This run uses the ASAP7 PDK with modified .lib files. The gates' delay, capacitance and power values were changed, so the results differ from those of the original ASAP7. The other PDK files (.lef, .gds, wire RC) are unchanged.

===== src/rtl/fpu_pkg.sv =====
// Shared FPU definitions: opcodes, per-op latencies, destination decode and
// the issue-stage state encoding. Imported by the FPU datapath and by fpu_issue.
package fpu_pkg;

  typedef enum logic [3:0] {
    OP_FADD   = 4'b0000,
    OP_FSUB   = 4'b0001,
    OP_FMUL   = 4'b0010,
    OP_FDIV   = 4'b0011,
    OP_FSQRT  = 4'b0100,
    OP_FSGNJ  = 4'b0101,
    OP_FSGNJN = 4'b0110,
    OP_FSGNJX = 4'b0111,
    OP_FEQ    = 4'b1000,
    OP_FLT    = 4'b1001,
    OP_FLE    = 4'b1010,
    OP_FCVTWS = 4'b1011,
    OP_FCVTSW = 4'b1100,
    OP_NOP    = 4'b1111
  } fpuop_t;

  localparam logic [3:0] FPU_NOP = 4'b1111;

  localparam int unsigned LAT_FADD   = 3;
  localparam int unsigned LAT_FSUB   = 3;
  localparam int unsigned LAT_FMUL   = 2;
  localparam int unsigned LAT_FDIV   = 11;
  localparam int unsigned LAT_FSQRT  = 7;
  localparam int unsigned LAT_FCVTSW = 2;
  localparam int unsigned LAT_FCVTWS = 1;

  typedef enum logic [1:0] {
    ST_IDLE  = 2'd0,
    ST_EXEC  = 2'd1,
    ST_DRAIN = 2'd2,
    ST_HOLD  = 2'd3
  } issue_state_t;

  // Cycles the FPU needs beyond the first; unlisted and unsupported ops are single-cycle.
  function automatic int unsigned fpu_latency(input logic [3:0] op);
    case (op)
      OP_FADD:   return LAT_FADD;
      OP_FSUB:   return LAT_FSUB;
      OP_FMUL:   return LAT_FMUL;
      OP_FDIV:   return LAT_FDIV;
      OP_FSQRT:  return LAT_FSQRT;
      OP_FCVTSW: return LAT_FCVTSW;
      OP_FCVTWS: return LAT_FCVTWS;
      default:   return 0;
    endcase
  endfunction

  // Compares and float-to-int conversion (1000..1011) write the integer RF.
  function automatic logic is_int_dest(input logic [3:0] op);
    return op[3:2] == 2'b10;
  endfunction

endpackage


===== src/rtl/fpu_issue.sv =====
// Issue stage in front of the FPU: accepts one op, holds it on the FPU inputs
// until fin, then buffers the result for writeback. Includes flush and a hang watchdog.
module fpu_issue
  import fpu_pkg::*;
#(
  parameter int unsigned TIMEOUT_CYCLES = 31,
  parameter int unsigned RD_W           = 5
) (
  input  logic            clk,
  input  logic            rstn,
  input  logic            req_valid,
  output logic            req_ready,
  input  logic [3:0]      req_op,
  input  logic [31:0]     req_src0,
  input  logic [31:0]     req_src1,
  input  logic [RD_W-1:0] req_rd,
  input  logic            flush,
  output logic [3:0]      fpu_op,
  output logic [31:0]     fpu_src0,
  output logic [31:0]     fpu_src1,
  input  logic [31:0]     fpu_result,
  input  logic            fpu_fin,
  output logic            resp_valid,
  input  logic            resp_ready,
  output logic [31:0]     resp_data,
  output logic [RD_W-1:0] resp_rd,
  output logic            resp_int,
  output logic            busy,
  output logic            err
);

  localparam int unsigned WD_W = $clog2(TIMEOUT_CYCLES + 1);

  issue_state_t    state_q, state_d;
  logic [3:0]      op_q, op_d;
  logic [31:0]     src0_q, src0_d;
  logic [31:0]     src1_q, src1_d;
  logic [RD_W-1:0] rd_q, rd_d;
  logic            resp_valid_q, resp_valid_d;
  logic [31:0]     resp_data_q, resp_data_d;
  logic [RD_W-1:0] resp_rd_q, resp_rd_d;
  logic            resp_int_q, resp_int_d;
  logic            err_q, err_d;
  logic [WD_W-1:0] wdog_q, wdog_d;
  logic            accept;

  // NOTE: every signal assigned in always_comb gets a default first, so no latch is inferred.
  always_comb begin
    req_ready = 1'b0;
    case (state_q)
      ST_IDLE: req_ready = !flush;
      ST_HOLD: req_ready = resp_ready && !flush;
      default: req_ready = 1'b0;
    endcase
  end

  assign accept = req_valid && req_ready;

  always_comb begin
    state_d      = state_q;
    op_d         = op_q;
    src0_d       = src0_q;
    src1_d       = src1_q;
    rd_d         = rd_q;
    resp_valid_d = resp_valid_q;
    resp_data_d  = resp_data_q;
    resp_rd_d    = resp_rd_q;
    resp_int_d   = resp_int_q;
    err_d        = err_q;
    wdog_d       = wdog_q;

    case (state_q)
      ST_IDLE: begin
        if (accept) state_d = ST_EXEC;
      end
      ST_EXEC: begin
        wdog_d = wdog_q + WD_W'(1);
        // Flush wins over a same-cycle fin; the result is simply dropped.
        if (flush) begin
          state_d = ST_DRAIN;
        end else if (fpu_fin) begin
          resp_valid_d = 1'b1;
          resp_data_d  = fpu_result;
          resp_rd_d    = rd_q;
          resp_int_d   = is_int_dest(op_q);
          state_d      = ST_HOLD;
        end else if (wdog_d == WD_W'(TIMEOUT_CYCLES)) begin
          err_d   = 1'b1;
          state_d = ST_DRAIN;
        end
      end
      ST_HOLD: begin
        if (flush) begin
          resp_valid_d = 1'b0;
          state_d      = ST_IDLE;
        end else if (resp_ready) begin
          resp_valid_d = 1'b0;
          state_d      = accept ? ST_EXEC : ST_IDLE;
        end
      end
      // One NOP cycle lets the FPU's internal counter return to zero.
      ST_DRAIN: state_d = ST_IDLE;
      default:  state_d = ST_IDLE;
    endcase

    if (accept) begin
      op_d   = req_op;
      src0_d = req_src0;
      src1_d = req_src1;
      rd_d   = req_rd;
      wdog_d = '0;
    end
  end

  // NOTE: sequential state uses non-blocking assignments only; all registers, including the
  // operand latches, reset so the FPU sees NOP and zero operands straight out of reset.
  always_ff @(posedge clk or negedge rstn) begin
    if (!rstn) begin
      state_q      <= ST_IDLE;
      op_q         <= '0;
      src0_q       <= '0;
      src1_q       <= '0;
      rd_q         <= '0;
      resp_valid_q <= 1'b0;
      resp_data_q  <= '0;
      resp_rd_q    <= '0;
      resp_int_q   <= 1'b0;
      err_q        <= 1'b0;
      wdog_q       <= '0;
    end else begin
      state_q      <= state_d;
      op_q         <= op_d;
      src0_q       <= src0_d;
      src1_q       <= src1_d;
      rd_q         <= rd_d;
      resp_valid_q <= resp_valid_d;
      resp_data_q  <= resp_data_d;
      resp_rd_q    <= resp_rd_d;
      resp_int_q   <= resp_int_d;
      err_q        <= err_d;
      wdog_q       <= wdog_d;
    end
  end

  assign fpu_op     = (state_q == ST_EXEC) ? op_q : FPU_NOP;
  assign fpu_src0   = src0_q;
  assign fpu_src1   = src1_q;
  assign resp_valid = resp_valid_q;
  assign resp_data  = resp_data_q;
  assign resp_rd    = resp_rd_q;
  assign resp_int   = resp_int_q;
  assign busy       = state_q != ST_IDLE;
  assign err        = err_q;

endmodule


===== config.mk =====
export PLATFORM = asap7
export DESIGN_NAME = fpu_issue
export DESIGN_NICKNAME = d
export VERILOG_FILES = /design/src/rtl/fpu_pkg.sv /design/src/rtl/fpu_issue.sv
export SDC_FILE = /design/constraint.sdc
export NUM_CORES = 1
export LEC_CHECK = 0
export BC_NLDM_LIB_FILES = /design/modified/asap7sc7p5t_AO_RVT_FF_nldm_211120.lib /design/modified/asap7sc7p5t_INVBUF_RVT_FF_nldm_220122.lib /design/modified/asap7sc7p5t_OA_RVT_FF_nldm_211120.lib /design/modified/asap7sc7p5t_SIMPLE_RVT_FF_nldm_211120.lib /design/modified/asap7sc7p5t_SEQ_RVT_FF_nldm_220123.lib
export BUFFER_PORTS_ARGS = -buffer_cell BUFx3_ASAP7_75t_R
export CORE_ASPECT_RATIO = 0.75
export CORE_MARGIN = 1
export CORE_UTILIZATION = 55
export CORNER = BC
export DETAILED_ROUTE_END_ITERATION = 8
export PLACE_DENSITY = 0.85
export SETUP_SLACK_MARGIN = 50.0
export SKIP_CTS_REPAIR_TIMING = 1
export SYNTH_ARGS = -nofsm -noshare
export SYNTH_HDL_FRONTEND = slang
export SYNTH_SLANG_ARGS = --single-unit

===== constraint.sdc =====
# times in ps, capacitances in fF
create_clock -name clk -period 220 [get_ports clk]
set_input_delay 11 -clock clk [delete_from_list [all_inputs] [get_ports clk]]
set_output_delay 11 -clock clk [all_outputs]
set_load 1 [all_outputs]

===== asap7_excerpts/config.mk =====
# From asap7/config.mk (excerpt)
# The design's config.mk overrides what is set with ?=.
export DONT_USE_CELLS          = *x1p*_ASAP7* *xp*_ASAP7*
export DONT_USE_CELLS          += SDF* ICG*
export MIN_ROUTING_LAYER       ?= M2
export MIN_CLK_ROUTING_LAYER   ?= M4
export MAX_ROUTING_LAYER       ?= M7

===== asap7_excerpts/tech.lef =====
# From asap7/lef/asap7_tech_1x_201209.lef (excerpt)
LAYER M1
  TYPE ROUTING ;
  DIRECTION VERTICAL ;
  PITCH 0.036 ;
  WIDTH 0.018 ;
END M1
LAYER M2
  TYPE ROUTING ;
  DIRECTION HORIZONTAL ;
  WIDTH 0.018 ;
  PITCH 0.045 0.036 ;
END M2
LAYER M3
  TYPE ROUTING ;
  DIRECTION VERTICAL ;
  PITCH 0.036 ;
  WIDTH 0.018 ;
END M3
LAYER M4
  TYPE ROUTING ;
  DIRECTION HORIZONTAL ;
  PITCH 0.048 ;
  WIDTH 0.024 ;
END M4
LAYER M5
  TYPE ROUTING ;
  DIRECTION VERTICAL ;
  PITCH 0.048 ;
  WIDTH 0.024 ;
END M5
LAYER M6
  TYPE ROUTING ;
  DIRECTION HORIZONTAL ;
  PITCH 0.064 ;
  WIDTH 0.032 ;
END M6
LAYER M7
  TYPE ROUTING ;
  DIRECTION VERTICAL ;
  PITCH 0.064 ;
  WIDTH 0.032 ;
  TYPE ROUTING ;
  DIRECTION VERTICAL ;
END M7
# From asap7/lef/asap7sc7p5t_28_R_1x_220121a.lef (excerpt)
SITE asap7sc7p5t
  CLASS CORE ;
  SIZE 0.054 BY 0.270 ;
END asap7sc7p5t

===== asap7_excerpts/setRC.tcl =====
# From asap7/setRC.tcl (excerpt)
# Resistance in kohm and capacitance in fF, per um of wire. Final timing uses extracted values instead.
set_layer_rc -layer M2 -resistance 4.62311E-02 -capacitance 1.84542E-01
set_layer_rc -layer M3 -resistance 3.63251E-02 -capacitance 1.53955E-01
set_layer_rc -layer M4 -resistance 2.03083E-02 -capacitance 1.89434E-01
set_layer_rc -layer M5 -resistance 1.93005E-02 -capacitance 1.71593E-01
set_layer_rc -layer M6 -resistance 1.18619E-02 -capacitance 1.76146E-01
set_layer_rc -layer M7 -resistance 1.25311E-02 -capacitance 1.47030E-01
set_wire_rc -signal -resistance 3.23151E-02 -capacitance 1.73323E-01
set_wire_rc -clock -resistance 5.13971E-02 -capacitance 1.44549E-01

===== asap7_excerpts/modified/cells.lib =====
/* Modified .lib (not the original ASAP7 values) */
/* Excerpt of the modified library that the flow read. It holds, for a selection of cell families,
   the type with the most total area after synthesis (run 1). Some cells of the worst setup path
   after layout (run 1) are included. Delay tables are given for some arcs of that path, cut to the
   rows and columns near its slews and loads. Further tables are examples, with their first few
   index points only. All files have the units and conditions of the first. Other cells, attributes
   and tables are omitted. */
/* /design/modified/asap7sc7p5t_AO_RVT_FF_nldm_211120.lib (modified) */
library (asap7sc7p5t_AO_RVT_FF_nldm_211120) {
  delay_model : table_lookup;
  capacitive_load_unit (1,ff);
  leakage_power_unit : "1pW";
  time_unit : "1ps";
  voltage_unit : "1V";
  nom_voltage : 0.77;
  lu_table_template (delay_template_7x7_x1) {
    variable_1 : input_net_transition;
    variable_2 : total_output_net_capacitance;
  }
  power_lut_template (power_template_7x7_x1) {
    variable_1 : input_transition_time;
    variable_2 : total_output_net_capacitance;
  }
  cell (AO21x2_ASAP7_75t_R) {
    area : 0.10206;
    leakage_power () {
      value : 106.132;
    }
    pin (Y) {
      direction : output;
      function : "(A1 * A2) + (B)";
      max_capacitance : 92.16;
      timing () {
        related_pin : "A2";
        timing_sense : positive_unate;
        timing_type : combinational;
        cell_fall (delay_template_7x7_x1) {
          index_1 ("10, 20");
          index_2 ("11.52, 23.04, 46.08, 92.16");
          values ( \
            "21.0321, 30.0097, 47.6641, 82.8564", \
            "22.9818, 31.9509, 49.6088, 84.8034" \
          );
        }
      }
      internal_power () {
        related_pin : "B";
        when : "(!A1 * !A2)";
        rise_power (power_template_7x7_x1) {
          index_1 ("5, 10");
          index_2 ("1.44, 2.88");
          values ( \
            "0.418752, 0.439718", \
            "0.397538, 0.413653" \
          );
        }
      }
    }
    pin (A1) {
      direction : input;
      capacitance : 0.446137;
    }
    pin (A2) {
      direction : input;
      capacitance : 0.457602;
    }
    pin (B) {
      direction : input;
      capacitance : 0.457784;
    }
  }
}
/* /design/modified/asap7sc7p5t_INVBUF_RVT_FF_nldm_220122.lib (modified) */
library (asap7sc7p5t_INVBUF_RVT_FF_nldm_211120) {
  lu_table_template (delay_template_7x7_x1) {
    variable_1 : input_net_transition;
    variable_2 : total_output_net_capacitance;
  }
  cell (BUFx2_ASAP7_75t_R) {
    area : 0.0729;
    leakage_power () {
      value : 53.0569;
    }
    pin (Y) {
      direction : output;
      function : "A";
      max_capacitance : 92.16;
    }
    pin (A) {
      direction : input;
      capacitance : 0.490486;
    }
  }
  cell (BUFx3_ASAP7_75t_R) {
    area : 0.08748;
    pin (Y) {
      direction : output;
      function : "A";
      max_capacitance : 92.16;
      timing () {
        related_pin : "A";
        timing_sense : positive_unate;
        timing_type : combinational;
        cell_rise (delay_template_7x7_x1) {
          index_1 ("10, 20, 40");
          index_2 ("23.04, 46.08, 92.16");
          values ( \
            "19.9533, 32.1872, 56.6111", \
            "21.5675, 33.8107, 58.2316", \
            "23.7952, 36.0449, 60.4602" \
          );
        }
      }
    }
    pin (A) {
      direction : input;
      capacitance : 0.589486;
    }
  }
  cell (INVx1_ASAP7_75t_R) {
    area : 0.04374;
    leakage_power () {
      value : 25.7668;
    }
    pin (Y) {
      direction : output;
      function : "!A";
      max_capacitance : 46.08;
      timing () {
        related_pin : "A";
        timing_sense : negative_unate;
        timing_type : combinational;
        cell_rise (delay_template_7x7_x1) {
          index_1 ("5, 10, 20");
          index_2 ("0.72, 1.44");
          values ( \
            "3.91253, 5.40021", \
            "5.02593, 6.66703", \
            "6.60162, 8.7815" \
          );
        }
      }
    }
    pin (A) {
      direction : input;
      capacitance : 0.663205;
    }
  }
}
/* /design/modified/asap7sc7p5t_OA_RVT_FF_nldm_211120.lib (modified) */
library (asap7sc7p5t_OA_RVT_FF_nldm_211120) {
  lu_table_template (delay_template_7x7_x1) {
    variable_1 : input_net_transition;
    variable_2 : total_output_net_capacitance;
  }
  cell (OA21x2_ASAP7_75t_R) {
    area : 0.10206;
    leakage_power () {
      value : 66.3001;
    }
    pin (Y) {
      direction : output;
      function : "(A1 * B) + (A2 * B)";
      max_capacitance : 92.16;
      timing () {
        related_pin : "A1";
        timing_sense : positive_unate;
        timing_type : combinational;
        cell_rise (delay_template_7x7_x1) {
          index_1 ("5, 10, 20");
          index_2 ("1.44, 2.88");
          values ( \
            "10.2571, 11.9166", \
            "11.2155, 12.8755", \
            "13.053, 14.6959" \
          );
        }
      }
    }
    pin (A1) {
      direction : input;
      capacitance : 0.537971;
    }
    pin (A2) {
      direction : input;
      capacitance : 0.564186;
    }
    pin (B) {
      direction : input;
      capacitance : 0.553599;
    }
  }
}
/* /design/modified/asap7sc7p5t_SIMPLE_RVT_FF_nldm_211120.lib (modified) */
library (asap7sc7p5t_SIMPLE_RVT_FF_nldm_250407) {
  lu_table_template (delay_template_7x7) {
    variable_1 : input_net_transition;
    variable_2 : total_output_net_capacitance;
  }
  power_lut_template (power_template_7x7) {
    variable_1 : input_transition_time;
    variable_2 : total_output_net_capacitance;
  }
  cell (AND3x1_ASAP7_75t_R) {
    area : 0.08748;
    cell_leakage_power : 45.7824;
    leakage_power () {
      value : 45.7824;
    }
    pin (Y) {
      direction : output;
      function : "(A * B * C)";
      max_capacitance : 46.08;
      timing () {
        related_pin : "A";
        timing_sense : positive_unate;
        timing_type : combinational;
        cell_rise (delay_template_7x7) {
          index_1 ("5, 10, 20");
          index_2 ("0.72, 1.44");
          values ( \
            "12.1861, 14.1667", \
            "13.1577, 15.1272", \
            "15.0834, 17.0633" \
          );
        }
      }
      internal_power () {
        related_pin : "C";
        rise_power (power_template_7x7) {
          index_1 ("5, 10");
          index_2 ("0.72, 1.44, 2.88");
          values ( \
            "0.593885, 0.610013, 0.629475", \
            "0.576373, 0.592327, 0.61185" \
          );
        }
      }
    }
    pin (A) {
      direction : input;
      capacitance : 0.627189;
    }
    pin (B) {
      direction : input;
      capacitance : 0.587949;
    }
    pin (C) {
      direction : input;
      capacitance : 0.6196;
    }
  }
  cell (NAND2x1_ASAP7_75t_R) {
    area : 0.08748;
    cell_leakage_power : 34.3207;
    leakage_power () {
      value : 34.3207;
    }
    pin (Y) {
      direction : output;
      function : "(!A) + (!B)";
      max_capacitance : 46.08;
      timing () {
        related_pin : "A";
        timing_sense : negative_unate;
        timing_type : combinational;
        cell_rise (delay_template_7x7) {
          index_1 ("40, 80");
          index_2 ("5.76, 11.52");
          values ( \
            "16.4101, 23.8806", \
            "22.009, 30.7642" \
          );
        }
      }
    }
    pin (A) {
      direction : input;
      capacitance : 0.776866;
    }
    pin (B) {
      direction : input;
      capacitance : 0.777996;
    }
  }
  cell (NOR2x1_ASAP7_75t_R) {
    area : 0.08748;
    cell_leakage_power : 26.6063;
    leakage_power () {
      value : 26.6063;
    }
    pin (Y) {
      direction : output;
      function : "(!A * !B)";
      max_capacitance : 46.08;
      timing () {
        related_pin : "B";
        timing_sense : negative_unate;
        timing_type : combinational;
        cell_fall (delay_template_7x7) {
          index_1 ("20, 40, 80");
          index_2 ("1.44, 2.88, 5.76");
          values ( \
            "10.2839, 14.0493, 20.2602", \
            "13.0652, 18.0067, 25.6987", \
            "16.7768, 23.2727, 33.4633" \
          );
        }
      }
    }
    pin (A) {
      direction : input;
      capacitance : 1.06765;
    }
    pin (B) {
      direction : input;
      capacitance : 1.08211;
    }
  }
  cell (OR4x1_ASAP7_75t_R) {
    area : 0.10206;
    cell_leakage_power : 39.6083;
    leakage_power () {
      value : 39.6083;
    }
    pin (Y) {
      direction : output;
      function : "(A) + (B) + (C) + (D)";
      max_capacitance : 46.08;
      timing () {
        related_pin : "A";
        timing_sense : positive_unate;
        timing_type : combinational;
        cell_rise (delay_template_7x7) {
          index_1 ("5, 10, 20");
          index_2 ("0.72, 1.44, 2.88");
          values ( \
            "5.43731, 6.55997, 8.66543", \
            "6.21421, 7.33822, 9.44984", \
            "7.28514, 8.43156, 10.5612" \
          );
        }
      }
    }
    pin (A) {
      direction : input;
      capacitance : 0.492698;
    }
    pin (B) {
      direction : input;
      capacitance : 0.460234;
    }
    pin (C) {
      direction : input;
      capacitance : 0.459251;
    }
    pin (D) {
      direction : input;
      capacitance : 0.472832;
    }
  }
  cell (TIEHIx1_ASAP7_75t_R) {
    area : 0.04374;
    cell_leakage_power : 0.363235;
    leakage_power () {
      value : 0.363235;
    }
    pin (H) {
      direction : output;
      function : "1";
    }
  }
  cell (XNOR2x2_ASAP7_75t_R) {
    area : 0.16038;
    cell_leakage_power : 115.774;
    leakage_power () {
      value : 115.774;
    }
    pin (Y) {
      direction : output;
      function : "(A * B) + (!A * !B)";
      max_capacitance : 92.16;
      timing () {
        related_pin : "A";
        timing_sense : non_unate;
        timing_type : combinational;
        cell_rise (delay_template_7x7) {
          index_1 ("5, 10, 20");
          index_2 ("1.44, 2.88, 5.76");
          values ( \
            "18.8691, 20.9325, 24.6369", \
            "19.9205, 21.9888, 25.6895", \
            "21.7607, 23.8263, 27.5366" \
          );
        }
      }
    }
    pin (A) {
      direction : input;
      capacitance : 0.833325;
    }
    pin (B) {
      direction : input;
      capacitance : 0.781042;
    }
  }
}
/* /design/modified/asap7sc7p5t_SEQ_RVT_FF_nldm_220123.lib (modified) */
library (asap7sc7p5t_SEQ_RVT_FF_nldm_220123) {
  lu_table_template (delay_template_7x7) {
    variable_1 : input_net_transition;
    variable_2 : total_output_net_capacitance;
  }
  power_lut_template (passive_power_template_7x1) {
    variable_1 : input_transition_time;
  }
  cell (DFFASRHQNx1_ASAP7_75t_R) {
    area : 0.37908;
    leakage_power () {
      value : 95.3355;
    }
    pin (QN) {
      direction : output;
      function : "IQN";
      max_capacitance : 46.08;
      timing () {
        related_pin : "CLK";
        timing_sense : non_unate;
        timing_type : rising_edge;
        cell_rise (delay_template_7x7) {
          index_1 ("5, 10");
          index_2 ("5.76, 11.52");
          values ( \
            "27.9917, 36.2232", \
            "28.7547, 37.0047" \
          );
        }
      }
    }
    pin (CLK) {
      direction : input;
      capacitance : 0.503152;
      internal_power () {
        when : "(!D * !RESETN * !SETN * !QN)";
        rise_power (passive_power_template_7x1) {
          index_1 ("5, 10, 20");
          values ( \
            "0.55527, 0.547236, 0.539454" \
          );
        }
      }
    }
    pin (D) {
      direction : input;
      capacitance : 0.623429;
    }
    pin (RESETN) {
      direction : input;
      capacitance : 0.802909;
    }
    pin (SETN) {
      direction : input;
      capacitance : 1.16446;
    }
    ff (IQN,IQNN) {
      clear : "!SETN";
      clocked_on : "CLK";
      next_state : "!D";
      preset : "!RESETN";
    }
  }
}

The following results are with the modified .lib, not the original.
# Use of the excerpt's cells after synthesis (run 1)
[synth_cell_usage] cell_type="DFFASRHQNx1" n=120 area_um2=45.490
[synth_cell_usage] cell_type="AND3x1" n=74 area_um2=6.474
[synth_cell_usage] cell_type="AO21x2" n=51 area_um2=5.205
[synth_cell_usage] cell_type="INVx1" n=116 area_um2=5.074
[synth_cell_usage] cell_type="NAND2x1" n=48 area_um2=4.199
[synth_cell_usage] cell_type="OA21x2" n=38 area_um2=3.878
[synth_cell_usage] cell_type="BUFx2" n=20 area_um2=1.458
[synth_cell_usage] cell_type="BUFx3" n=7 area_um2=0.612
[synth_cell_usage] cell_type="OR4x1" n=4 area_um2=0.408
[synth_cell_usage] cell_type="NOR2x1" n=2 area_um2=0.175
[synth_cell_usage] cell_type="XNOR2x2" n=1 area_um2=0.160
[synth_cell_usage] cell_type="TIEHIx1" n=1 area_um2=0.044
[synth_cell_usage] cell_type="types not in the excerpt (13)" n=56 area_um2=5.774
[synth_cell_usage] cell_type="total" n=538 area_um2=78.951

# Slew, load and delay along the final worst setup path (run 1)
# Extracted parasitics: loads include the wires, and delays are computed at the effective capacitance, not at the whole load.
[layout_path_start] kind="reg-to-reg" launch_clock_arrival_ps=34.7
[layout_arcs] cell_type="DFFASRHQNx1" pins="CLK -> QN" edges="rise -> rise" wire_delay_in_ps=0.0 in_slew_ps=5.6 fanout=10 load_fF=7.05 cell_delay_ps=29.7
[layout_arcs] cell_type="NOR2x1" pins="B -> Y" edges="rise -> fall" wire_delay_in_ps=0.6 in_slew_ps=26.4 fanout=4 load_fF=2.32 cell_delay_ps=13.6
[layout_arcs] cell_type="AO21x2" pins="A2 -> Y" edges="fall -> fall" wire_delay_in_ps=0.2 in_slew_ps=16.9 fanout=34 load_fF=26.52 cell_delay_ps=26.0
[layout_arcs] cell_type="NAND2x1" pins="A -> Y" edges="fall -> rise" wire_delay_in_ps=12.8 in_slew_ps=63.8 fanout=9 load_fF=5.79 cell_delay_ps=19.4
[layout_arcs] cell_type="BUFx3" pins="A -> Y" edges="rise -> rise" wire_delay_in_ps=0.8 in_slew_ps=25.2 fanout=67 load_fF=41.72 cell_delay_ps=21.8
[layout_arcs] cell_type="AO21x2" pins="A2 -> Y" edges="rise -> rise" wire_delay_in_ps=20.2 in_slew_ps=82.1 fanout=1 load_fF=1.16 cell_delay_ps=18.1
[layout_capture] arrival_time_ps=198.2 t_required_ps=246.2 slack_ps=48.0

The following results are with the modified .lib, not the original.
==> flow_metrics.env, run 1 <==
export IMPL_syn_area_um2=78.95
export IMPL_clock_skew_ps=4.618
export IMPL_tightest_slew_ps=147.5
export IMPL_r2r_slack_ps=48
export IMPL_path_clk_slew_ps=7
export IMPL_synth_area_leaders="DFFASRHQNx1 58%, AND3x1 8.2%, AO21x2 6.6%"
export IMPL_yosys_top_cells_count="120 x DFFASRHQNx1, 116 x INVx1, 74 x AND3x1"
export IMPL_cp_common_cell="AO21x2"
export IMPL_rsz0062_at_grt="no"
export IMPL_grt_pass1_vias=5692
export IMPL_period_share=0.7817
export IMPL_grt_overflow_total=0
export IMPL_start_util=0.5588
export IMPL_final_fill_count=514
export IMPL_vias_per_cell=6.223
export IMPL_clockRootBuffer="BUFx4"
export IMPL_fp_dieW_um=15.83
export IMPL_clock_sinks=120
export IMPL_cp_data_arrival_time_ps=198
export IMPL_worstPathRequired_ps=246
export IMPL_critPathMaxFanout=67
export IMPL_reg2reg_from="state_q[0]$_DFFE_PN0P_"
export IMPL_worstSetupStartpoint="state_q[0]$_DFFE_PN0P_"
export IMPL_synth_top_area_frac=0.5762
export IMPL_firstDrtPassIters=4
export IMPL_dpl_hpwl_um=1317
export IMPL_grt_pass1_wl_um=2773
export IMPL_synthToLayoutAreaGrowth_pct=54.11
export IMPL_core_area_um2=141.3
export IMPL_slowest_delay_ps=30
export IMPL_std_cell_rows=38
export IMPL_grt_usage=0.1119
export IMPL_slew_headroom=0.5392
export IMPL_clock_path_buffers=2
export IMPL_holdWs_ps=-7.187
export IMPL_violations="negative hold slack"
export IMPL_setup_tns_ps=0
export IMPL_crit_slowest_cell="DFFASRHQNx1"
export IMPL_max_freq_mhz=5815
export IMPL_drt_iter0_drc=199
export IMPL_max_cap_violations=0
export IMPL_htree_levels=4
export IMPL_syn_avg_cell_area_um2=0.1467
export IMPL_path_class="flip-flop to flip-flop"
export IMPL_seq_area_frac_synth=0.5762
export IMPL_startpoint_type="flip-flop"
export IMPL_cts_buffers=17
export IMPL_drc_errors=0
export IMPL_synthArstFlopShare=1.000
export IMPL_outcome="finished with violations"
export IMPL_fin_crit_ps=172.0
export IMPL_yosysWarnings=1
export IMPL_drt_wl_total_um=2203
export IMPL_final_area_um2=121.7
export IMPL_p_leak_uw=0.03828
export IMPL_portBuffers=220
export IMPL_vdd_ir_drop_max_mv=14.46
export IMPL_yosysTopAreaCell="DFFASRHQNx1"
export IMPL_power_per_cell_area_nw_per_um2=47390
export IMPL_pin_count=221
export IMPL_endpoint_kind="flip-flop"
export IMPL_synth_seq_cells=120
export IMPL_route_vias_total=7138
export IMPL_drv_slew=0
export IMPL_synth_ff_type="DFFASRHQNx1"
export IMPL_grt_max_degree=74
export IMPL_min_path_type="primary input to flip-flop"
export IMPL_diodes=0
export IMPL_placed_area_um2=103.2
export IMPL_antenna_left=0
export IMPL_fp_dieH_um=12.38
export IMPL_setup_viol=0
export IMPL_place_congestion=0.5828
export IMPL_fin_nets=1172
export IMPL_drive_above_1_share=0.5126
export IMPL_insertion_delay_ps=35
export IMPL_hp_start="req_src0[8]"
export IMPL_finalHoldViolations=18
export IMPL_cp_cell_sequence="NOR2x1, AO21x2, NAND2x1, BUFx3, AO21x2"
export IMPL_synth_most_common_cell="DFFASRHQNx1"
export IMPL_cts_tree="built"
export IMPL_synthCells=538
export IMPL_wl_per_cell_um=1.921
export IMPL_die_area_um2=196.0
export IMPL_synth_cell_types=25
## logic make-up (layout without fill, tap and decap cells)
group           Yosys count  after routing  synth area share
simple gates            143            143            0.1605
compound gates          121            121            0.1535
flops                   120            120            0.5762
xor+xnor                  2              2          0.004063
buf+inv                 151            565            0.1053
other cells               1            120         0.0005540
## flip-flops by register name, indices dropped and copies added, names as in the netlist, 2 cells and up
register,count
resp_data,32
fpu_src0,32
resp_rd,5
op_q,4
state_q,2
rd_q,5
fpu_src1,32
wdog_q,5
## layout make-up
type / count / area [um^2] / area share
clock buffers: 25 / 4.228 / 0.03475
clock inverters: 4 / 0.2479 / 0.002037
repair buffers: 420 / 34.06 / 0.2799
multi-input cells: 266 / 25.11 / 0.2064
inverters: 116 / 5.074 / 0.04170
well taps: 76 / 2.216 / 0.01821
flip-flops and latches: 120 / 45.49 / 0.3739
tie cells: 120 / 5.249 / 0.04314
## cell usage in the layout (no fill, tap or decap), types with 2 or more instances in the layout
cell type,count
BUFx3,226
BUFx2,192
DFFASRHQNx1,120
TIEHIx1,120
INVx1,116
AND3x1,74
AO21x2,51
NAND2x1,48
OA21x2,38
AO21x1,25
BUFx10,16
AND2x2,7
BUFx4,6
OR3x1,4
OR4x1,4
AOI21x1,3
INVx2,3
BUFx4f,3
NOR2x1,2
OAI21x1,2
BUFx6f,2
## power breakdown
group / switching [uW] / internal, uW
combinational: 776 / 1570
sequential: 194 / 2350
clock: 309 / 566
total: 1280 / 4490
## critical path, delay by kind of cell, from the launching register on
family	cells	cell delay, ps
DFF	1	30
and+or+nand+nor	2	33
buffers and inverters	1	22
AOI/OAI and AO/OA	2	44
## final timing paths
path | endpoint | cells past startpoint
setup / recovery | fpu_src1[12]$_DFFE_PN0P_ | 5
hold / removal | fpu_src0[8]$_DFFE_PN0P_ | 3
setup reg to reg | fpu_src1[12]$_DFFE_PN0P_ | 5
hold reg to reg | resp_data[0]$_DFFE_PN0P_ | 2
max in group asynchronous | fpu_src0[2]$_DFFE_PN0P_ | 4
min in group asynchronous | resp_data[25]$_DFFE_PN0P_ | 3
## through the flow
stage | hold slack (ps) | cells | power (uW) | util | setup slack, ps
2_1_floorplan | 2.548 | 657 | 4055 | - | 126.1
3_3_place_gp | 16.97 | 926 | 4740 | 0.7304 | 72.67
3_5_place_dp | 17.08 | 926 | 4767 | 0.7304 | 69.04
6_report | -7.187 | 1147 | 5766 | 0.8612 | 48.02
4_1_cts | -13.77 | 955 | 5635 | 0.7621 | 67.90
5_1_grt | -7.626 | 1147 | 5888 | 0.8612 | 44.59
## routing by layer
metal / up-vias / track usage / part of all wire / routed length [um]
M3: 674 / 0.1996 / 0.51 / 1116
M5: 2 / 0.04270 / 0.050 / 111
M1: 2612 / - / - / -
M7: - / 0 / 0.0018 / 4
M6: 2 / 0 / 0 / 0
M4: 131 / 0.06646 / 0.14 / 318
M2: 3717 / 0.2512 / 0.30 / 652
Note: power is estimated with default switching activity, not from simulation.
==> run 2: changes to the inputs <==
--- a/config.mk
+++ b/config.mk
@@ -9,10 +9,10 @@
 export BUFFER_PORTS_ARGS = -buffer_cell BUFx3_ASAP7_75t_R
 export CORE_ASPECT_RATIO = 0.75
 export CORE_MARGIN = 1
-export CORE_UTILIZATION = 55
+export CORE_UTILIZATION = 46
 export CORNER = BC
 export DETAILED_ROUTE_END_ITERATION = 8
-export PLACE_DENSITY = 0.85
+export PLACE_DENSITY = 0.76
 export SETUP_SLACK_MARGIN = 50.0
 export SKIP_CTS_REPAIR_TIMING = 1
 export SYNTH_ARGS = -nofsm -noshare
==> constraint.sdc (replaced) <==
# times in ps, capacitances in fF
create_clock -name clk -period 150 [get_ports clk]
set_input_delay 7.5 -clock clk [delete_from_list [all_inputs] [get_ports clk]]
set_output_delay 7.5 -clock clk [all_outputs]
set_load 1 [all_outputs]
The following results are with the modified .lib, not the original.
==> flow_metrics.env, run 2 (synthesized netlist as in run 1, its figures left out) <==
export IMPL_outcome="finished with violations"
export IMPL_violations="negative hold slack"
export IMPL_grt_pass1_wl_um=2860
export IMPL_holdWs_ps=-9.390
export IMPL_grt_usage=0.09640
export IMPL_grt_max_degree=54
export IMPL_drt_wl_total_um=2419
export IMPL_final_fill_count=650
export IMPL_pin_count=221
export IMPL_period_share=0.8257
export IMPL_firstDrtPassIters=4
export IMPL_path_clk_slew_ps=7
export IMPL_rsz0062_at_grt="yes"
export IMPL_cts_buffers=17
export IMPL_fin_nets=1235
export IMPL_path_class="flip-flop to output pin"
export IMPL_drc_errors=0
export IMPL_wl_per_cell_um=1.984
export IMPL_core_area_um2=166.8
export IMPL_route_vias_total=7646
export IMPL_startpoint_type="flip-flop"
export IMPL_slew_headroom=0.7414
export IMPL_insertion_delay_ps=34
export IMPL_drt_iter0_drc=120
export IMPL_diodes=0
export IMPL_drive_above_1_share=0.5611
export IMPL_htree_levels=4
export IMPL_worstPathRequired_ps=143
export IMPL_max_freq_mhz=8074
export IMPL_fp_dieW_um=17.13
export IMPL_cts_tree="built"
export IMPL_antenna_left=0
export IMPL_layout_cells_non_filler=1219
export IMPL_finalHoldViolations=43
export IMPL_vias_per_cell=6.272
export IMPL_critPathMaxFanout=6
export IMPL_fp_dieH_um=13.35
export IMPL_post_place_ws_ps=36.92
export IMPL_cp_data_arrival_time_ps=116
export IMPL_die_area_um2=228.6
export IMPL_seq_area_um2=45.49
export IMPL_fin_crit_ps=123.9
export IMPL_grt_pass1_vias=5772
export IMPL_power_per_cell_area_nw_per_um2=68130
export IMPL_vdd_ir_drop_max_mv=31.16
export IMPL_place_congestion=0.5602
export IMPL_start_util=0.4734
export IMPL_clockRootBuffer="BUFx4"
export IMPL_dpl_hpwl_um=1368
export IMPL_multi_input_area_um2=26.75
export IMPL_clock_sinks=120
export IMPL_clock_path_buffers=2
export IMPL_layout_common_cells="238 x BUFx3, 206 x BUFx2, 120 x DFFASRHQNx1, 120 x TIEHIx1, 114 x INVx1"
export IMPL_setup_viol=0
export IMPL_synthToLayoutAreaGrowth_pct=67.20
export IMPL_min_path_type="primary input to flip-flop"
export IMPL_grt_overflow_total=0
export IMPL_endpoint_kind="output pin"
export IMPL_max_cap_violations=0
export IMPL_drv_slew=0
export IMPL_placedCellCount=936
export IMPL_setup_tns_ps=0
export IMPL_final_common_cell="BUFx3"
export IMPL_portBuffers=220
export IMPL_std_cell_rows=41
export IMPL_tightest_slew_ps=82.77
export IMPL_p_leak_uw=0.04688
export IMPL_fin_ws_ps=26.14
export IMPL_clock_skew_ps=3.140
[run 2: cell count changes in the layout (fill, tap and decap cells not counted), sizes merged]
cell | previous run | this run
BUF | 445 | 502
INV | 120 | 127
NAND2 | 48 | 50
[run 2: layer usage]
layer | track usage | vias to the layer above | routed length, um
M2 | 0.2370 | 4029 | 774
M7 | 0 | - | 0
M6 | 0 | 0 | 0
M5 | 0.04292 | 0 | 127
M4 | 0.04735 | 128 | 341
M3 | 0.1571 | 746 | 1174
M1 | - | 2743 | -
[run 2: path summary, 6_finish.rpt]
| path | depth (start not counted) | slack [ps] | to | from |
|---|---|---|---|---|
| setup / recovery | 5 | 26 | req_ready | state_q[0]$_DFFE_PN0P_ |
| hold / removal | 3 | -9 | fpu_src1[12]$_DFFE_PN0P_ | req_src1[12] |
| setup reg to reg | 8 | 31 | fpu_src1[6]$_DFFE_PN0P_ | state_q[0]$_DFFE_PN0P_ |
| hold reg to reg | 2 | 24 | resp_data[4]$_DFFE_PN0P_ | resp_data[4]$_DFFE_PN0P_ |
| max in group asynchronous | 5 | 115 | err$_DFFE_PN0P_ | rstn |
| min in group asynchronous | 5 | 5 | rd_q[3]$_DFFE_PN0P_ | rstn |
[run 2: report_power, final]
part | leakage, uW | switching, uW | internal, uW | total, uW
logic | 0.0372 | 1240 | 2670 | 3910
registers | 0.00701 | 307 | 3440 | 3750
clock network | 0.00265 | 517 | 815 | 1330
[run 2: area by class of cell]
type | count | share of cell area
tie | 120 | 0.03976
clock inverter | 11 | 0.006627
inverter | 116 | 0.03888
clock buffer | 21 | 0.02894
sequential | 120 | 0.3446
multi-input combinational | 268 | 0.2027
tap | 82 | 0.01811
timing repair buffer | 481 | 0.3204
[run 2: critical path, cell delays in order (launching register included)]
cell and delay [ps]:
DFFASRHQNx1 27, NOR2x1 15, AO21x2 17, BUFx12f 8, AND2x4 9, BUFx6f 6
[run 2: through the flow]
stage / instance area, um^2 / hold WS [ps] / utilization / total power (uW)
after global placement: 104.0 / 16.30 / 0.6233 / 6995
after floorplan: 84.16 / -0.9519 / - / 5947
after CTS: 108.7 / -17.64 / 0.6515 / 8354
after global routing: 132.0 / -11.09 / 0.7915 / 9186
final: 132.0 / -9.390 / 0.7915 / 8993
after detailed placement: 104.0 / 16.27 / 0.6233 / 7026
==> run 3: changes to the inputs <==
==> constraint.sdc (replaced) <==
# times in ps, capacitances in fF
create_clock -name clk -period 100 [get_ports clk]
set_input_delay 5 -clock clk [delete_from_list [all_inputs] [get_ports clk]]
set_output_delay 5 -clock clk [all_outputs]
set_load 1 [all_outputs]
The following results are with the modified .lib, not the original.
==> flow_metrics.env, run 3 (synthesized netlist as in run 1, its figures left out) <==
export IMPL_drt_wl_total_um=2501
export IMPL_insertion_delay_ps=33
export IMPL_fp_dieH_um=13.35
export IMPL_cts_buffers=17
export IMPL_vias_per_cell=6.151
export IMPL_outcome="finished with violations"
export IMPL_multi_input_area_um2=25.59
export IMPL_post_place_ws_ps=1.100
export IMPL_cp_cell_sequence="AND2x4, AO21x2, BUFx6f, AND2x4, BUFx6f"
export IMPL_pwr_share_comb=0.464
export IMPL_setup_tns_ps=-676.0
export IMPL_worstPathRequired_ps=95
export IMPL_path_clk_slew_ps=6
export IMPL_crit_slowest_cell="DFFASRHQNx1"
export IMPL_wl_per_cell_um=1.976
export IMPL_antenna_left=0
export IMPL_cp_data_arrival_time_ps=107
export IMPL_dpl_hpwl_um=1465
export IMPL_period_share=1.122
export IMPL_core_area_um2=166.8
export IMPL_intPower_uw=10980
export IMPL_seq_area_um2=45.49
export IMPL_fp_dieW_um=17.13
export IMPL_critPathMaxFanout=3
export IMPL_clock_skew_ps=2.056
export IMPL_setup_viol=112
export IMPL_total_power_uw=14190
export IMPL_fin_crit_ps=112.2
export IMPL_layout_common_cells="278 x BUFx3, 215 x BUFx2, 120 x DFFASRHQNx1, 120 x TIEHIx1, 74 x AND3x1"
export IMPL_cts_tree="built"
export IMPL_tightest_slew_ps=40.88
export IMPL_rsz0062_at_grt="yes"
export IMPL_fin_ws_ps=-12.16
export IMPL_finalHoldViolations=40
export IMPL_violations="negative hold slack, negative setup slack"
export IMPL_htree_levels=4
export IMPL_std_cell_rows=41
export IMPL_clock_path_buffers=2
export IMPL_grt_max_degree=32
export IMPL_die_area_um2=228.6
export IMPL_route_vias_total=7787
export IMPL_drive_above_1_share=0.6005
export IMPL_layout_cells_non_filler=1266
export IMPL_firstDrtPassIters=4
export IMPL_final_fill_count=630
export IMPL_power_per_cell_area_nw_per_um2=104500
export IMPL_drt_iter0_drc=132
export IMPL_pwr_share_seq=0.397
export IMPL_grt_pass1_wl_um=2955
export IMPL_pin_count=221
export IMPL_slew_headroom=0.8723
export IMPL_sw_frac_of_total=0.2263
export IMPL_clockRootBuffer="BUFx4"
export IMPL_endpoint_kind="output pin"
export IMPL_start_util=0.4734
export IMPL_p_clk_frac=0.139
export IMPL_drc_errors=0
export IMPL_placedCellCount=951
export IMPL_grt_pass1_vias=5918
export IMPL_p_leak_uw=0.04741
export IMPL_startpoint_type="flip-flop"
export IMPL_diodes=0
export IMPL_clock_sinks=120
export IMPL_path_buf_inv=2
export IMPL_place_congestion=0.5569
export IMPL_max_freq_mhz=8916
export IMPL_path_class="flip-flop to output pin"
export IMPL_min_path_type="primary input to flip-flop"
export IMPL_grt_overflow_total=0
export IMPL_p_switching_uw=3209
export IMPL_slowest_delay_ps=25
export IMPL_vdd_ir_drop_max_mv=50.75
export IMPL_max_cap_violations=0
export IMPL_fin_nets=1282
export IMPL_grt_usage=0.1005
export IMPL_portBuffers=220
export IMPL_drv_slew=0
export IMPL_critPathTopFamily="flip-flops"
export IMPL_holdWs_ps=-18.25
export IMPL_final_common_cell="BUFx3"
export IMPL_synthToLayoutAreaGrowth_pct=71.89
run 3: cell types whose count changed in the layout (fill, tap and decap cells not counted), moves of 2 or more:
cell and delta:
INVx3 -3, BUFx6f +2, NAND2x2 -19, BUFx3 +40, INVx2 +44, BUFx2 +9
NAND2x1 +17, INVx1 -42
run 3: routing by layer:
metal  share of wire  GRT usage  routed length [um]  vias to the layer above
M5             0.044    0.04328                 111                        0
M3              0.50     0.1673                1241                      751
M6                 0          0                   0                        0
M7                 0          0                   0                        -
M2              0.32     0.2386                 794                     4076
M4              0.14    0.05513                 353                      125
M1                 -          -                   -                     2835
run 3: area by class of cell:
type	count	area share
clock buffer	24	0.03051
clock inverter	8	0.003975
tie	120	0.03868
tap	82	0.01762
inverter	116	0.04265
timing repair buffer	530	0.3428
sequential	120	0.3352
multi-input combinational	266	0.1885
run 3: worst min-delay path: stages:
cell     delay [ps]
BUFx3             7
OR4x1             6
NAND2x1           2
run 3: through the flow:
step / instance area, um^2 / utilization / hold slack [ps]
3_5_place_dp: 105.9 / 0.6352 / 12.55
6_report: 135.7 / 0.8137 / -18.25
2_1_floorplan: 85.37 / - / -3.452
5_1_grt: 135.7 / 0.8137 / -20.24
3_3_place_gp: 105.9 / 0.6352 / 12.59
4_1_cts: 110.6 / 0.6633 / -22.71
run 3: power groups by stage:
stage	Sequential (uW)	Combinational, uW	Clock [uW]
floorplan	5530	3470	0
global placement	5600	5100	0
detailed placement	5610	5140	0
CTS	5580	5160	1980
global route	5670	6770	2050
finish	5630	6580	1980
run 3: final timing paths:
path,startpoint,end,slack [ps],depth (start not counted)
setup / recovery,state_q[1]$_DFFE_PN0P_,req_ready,-12,5
hold / removal,flush,err$_DFFE_PN0P_,-18,3
setup reg to reg,state_q[0]$_DFFE_PN0P_,fpu_src0[3]$_DFFE_PN0P_,-10,8
hold reg to reg,err$_DFFE_PN0P_,err$_DFFE_PN0P_,25,2
max in group asynchronous,rstn,wdog_q[4]$_DFFE_PN0P_,76,5
min in group asynchronous,rstn,resp_data[20]$_DFFE_PN0P_,4,5
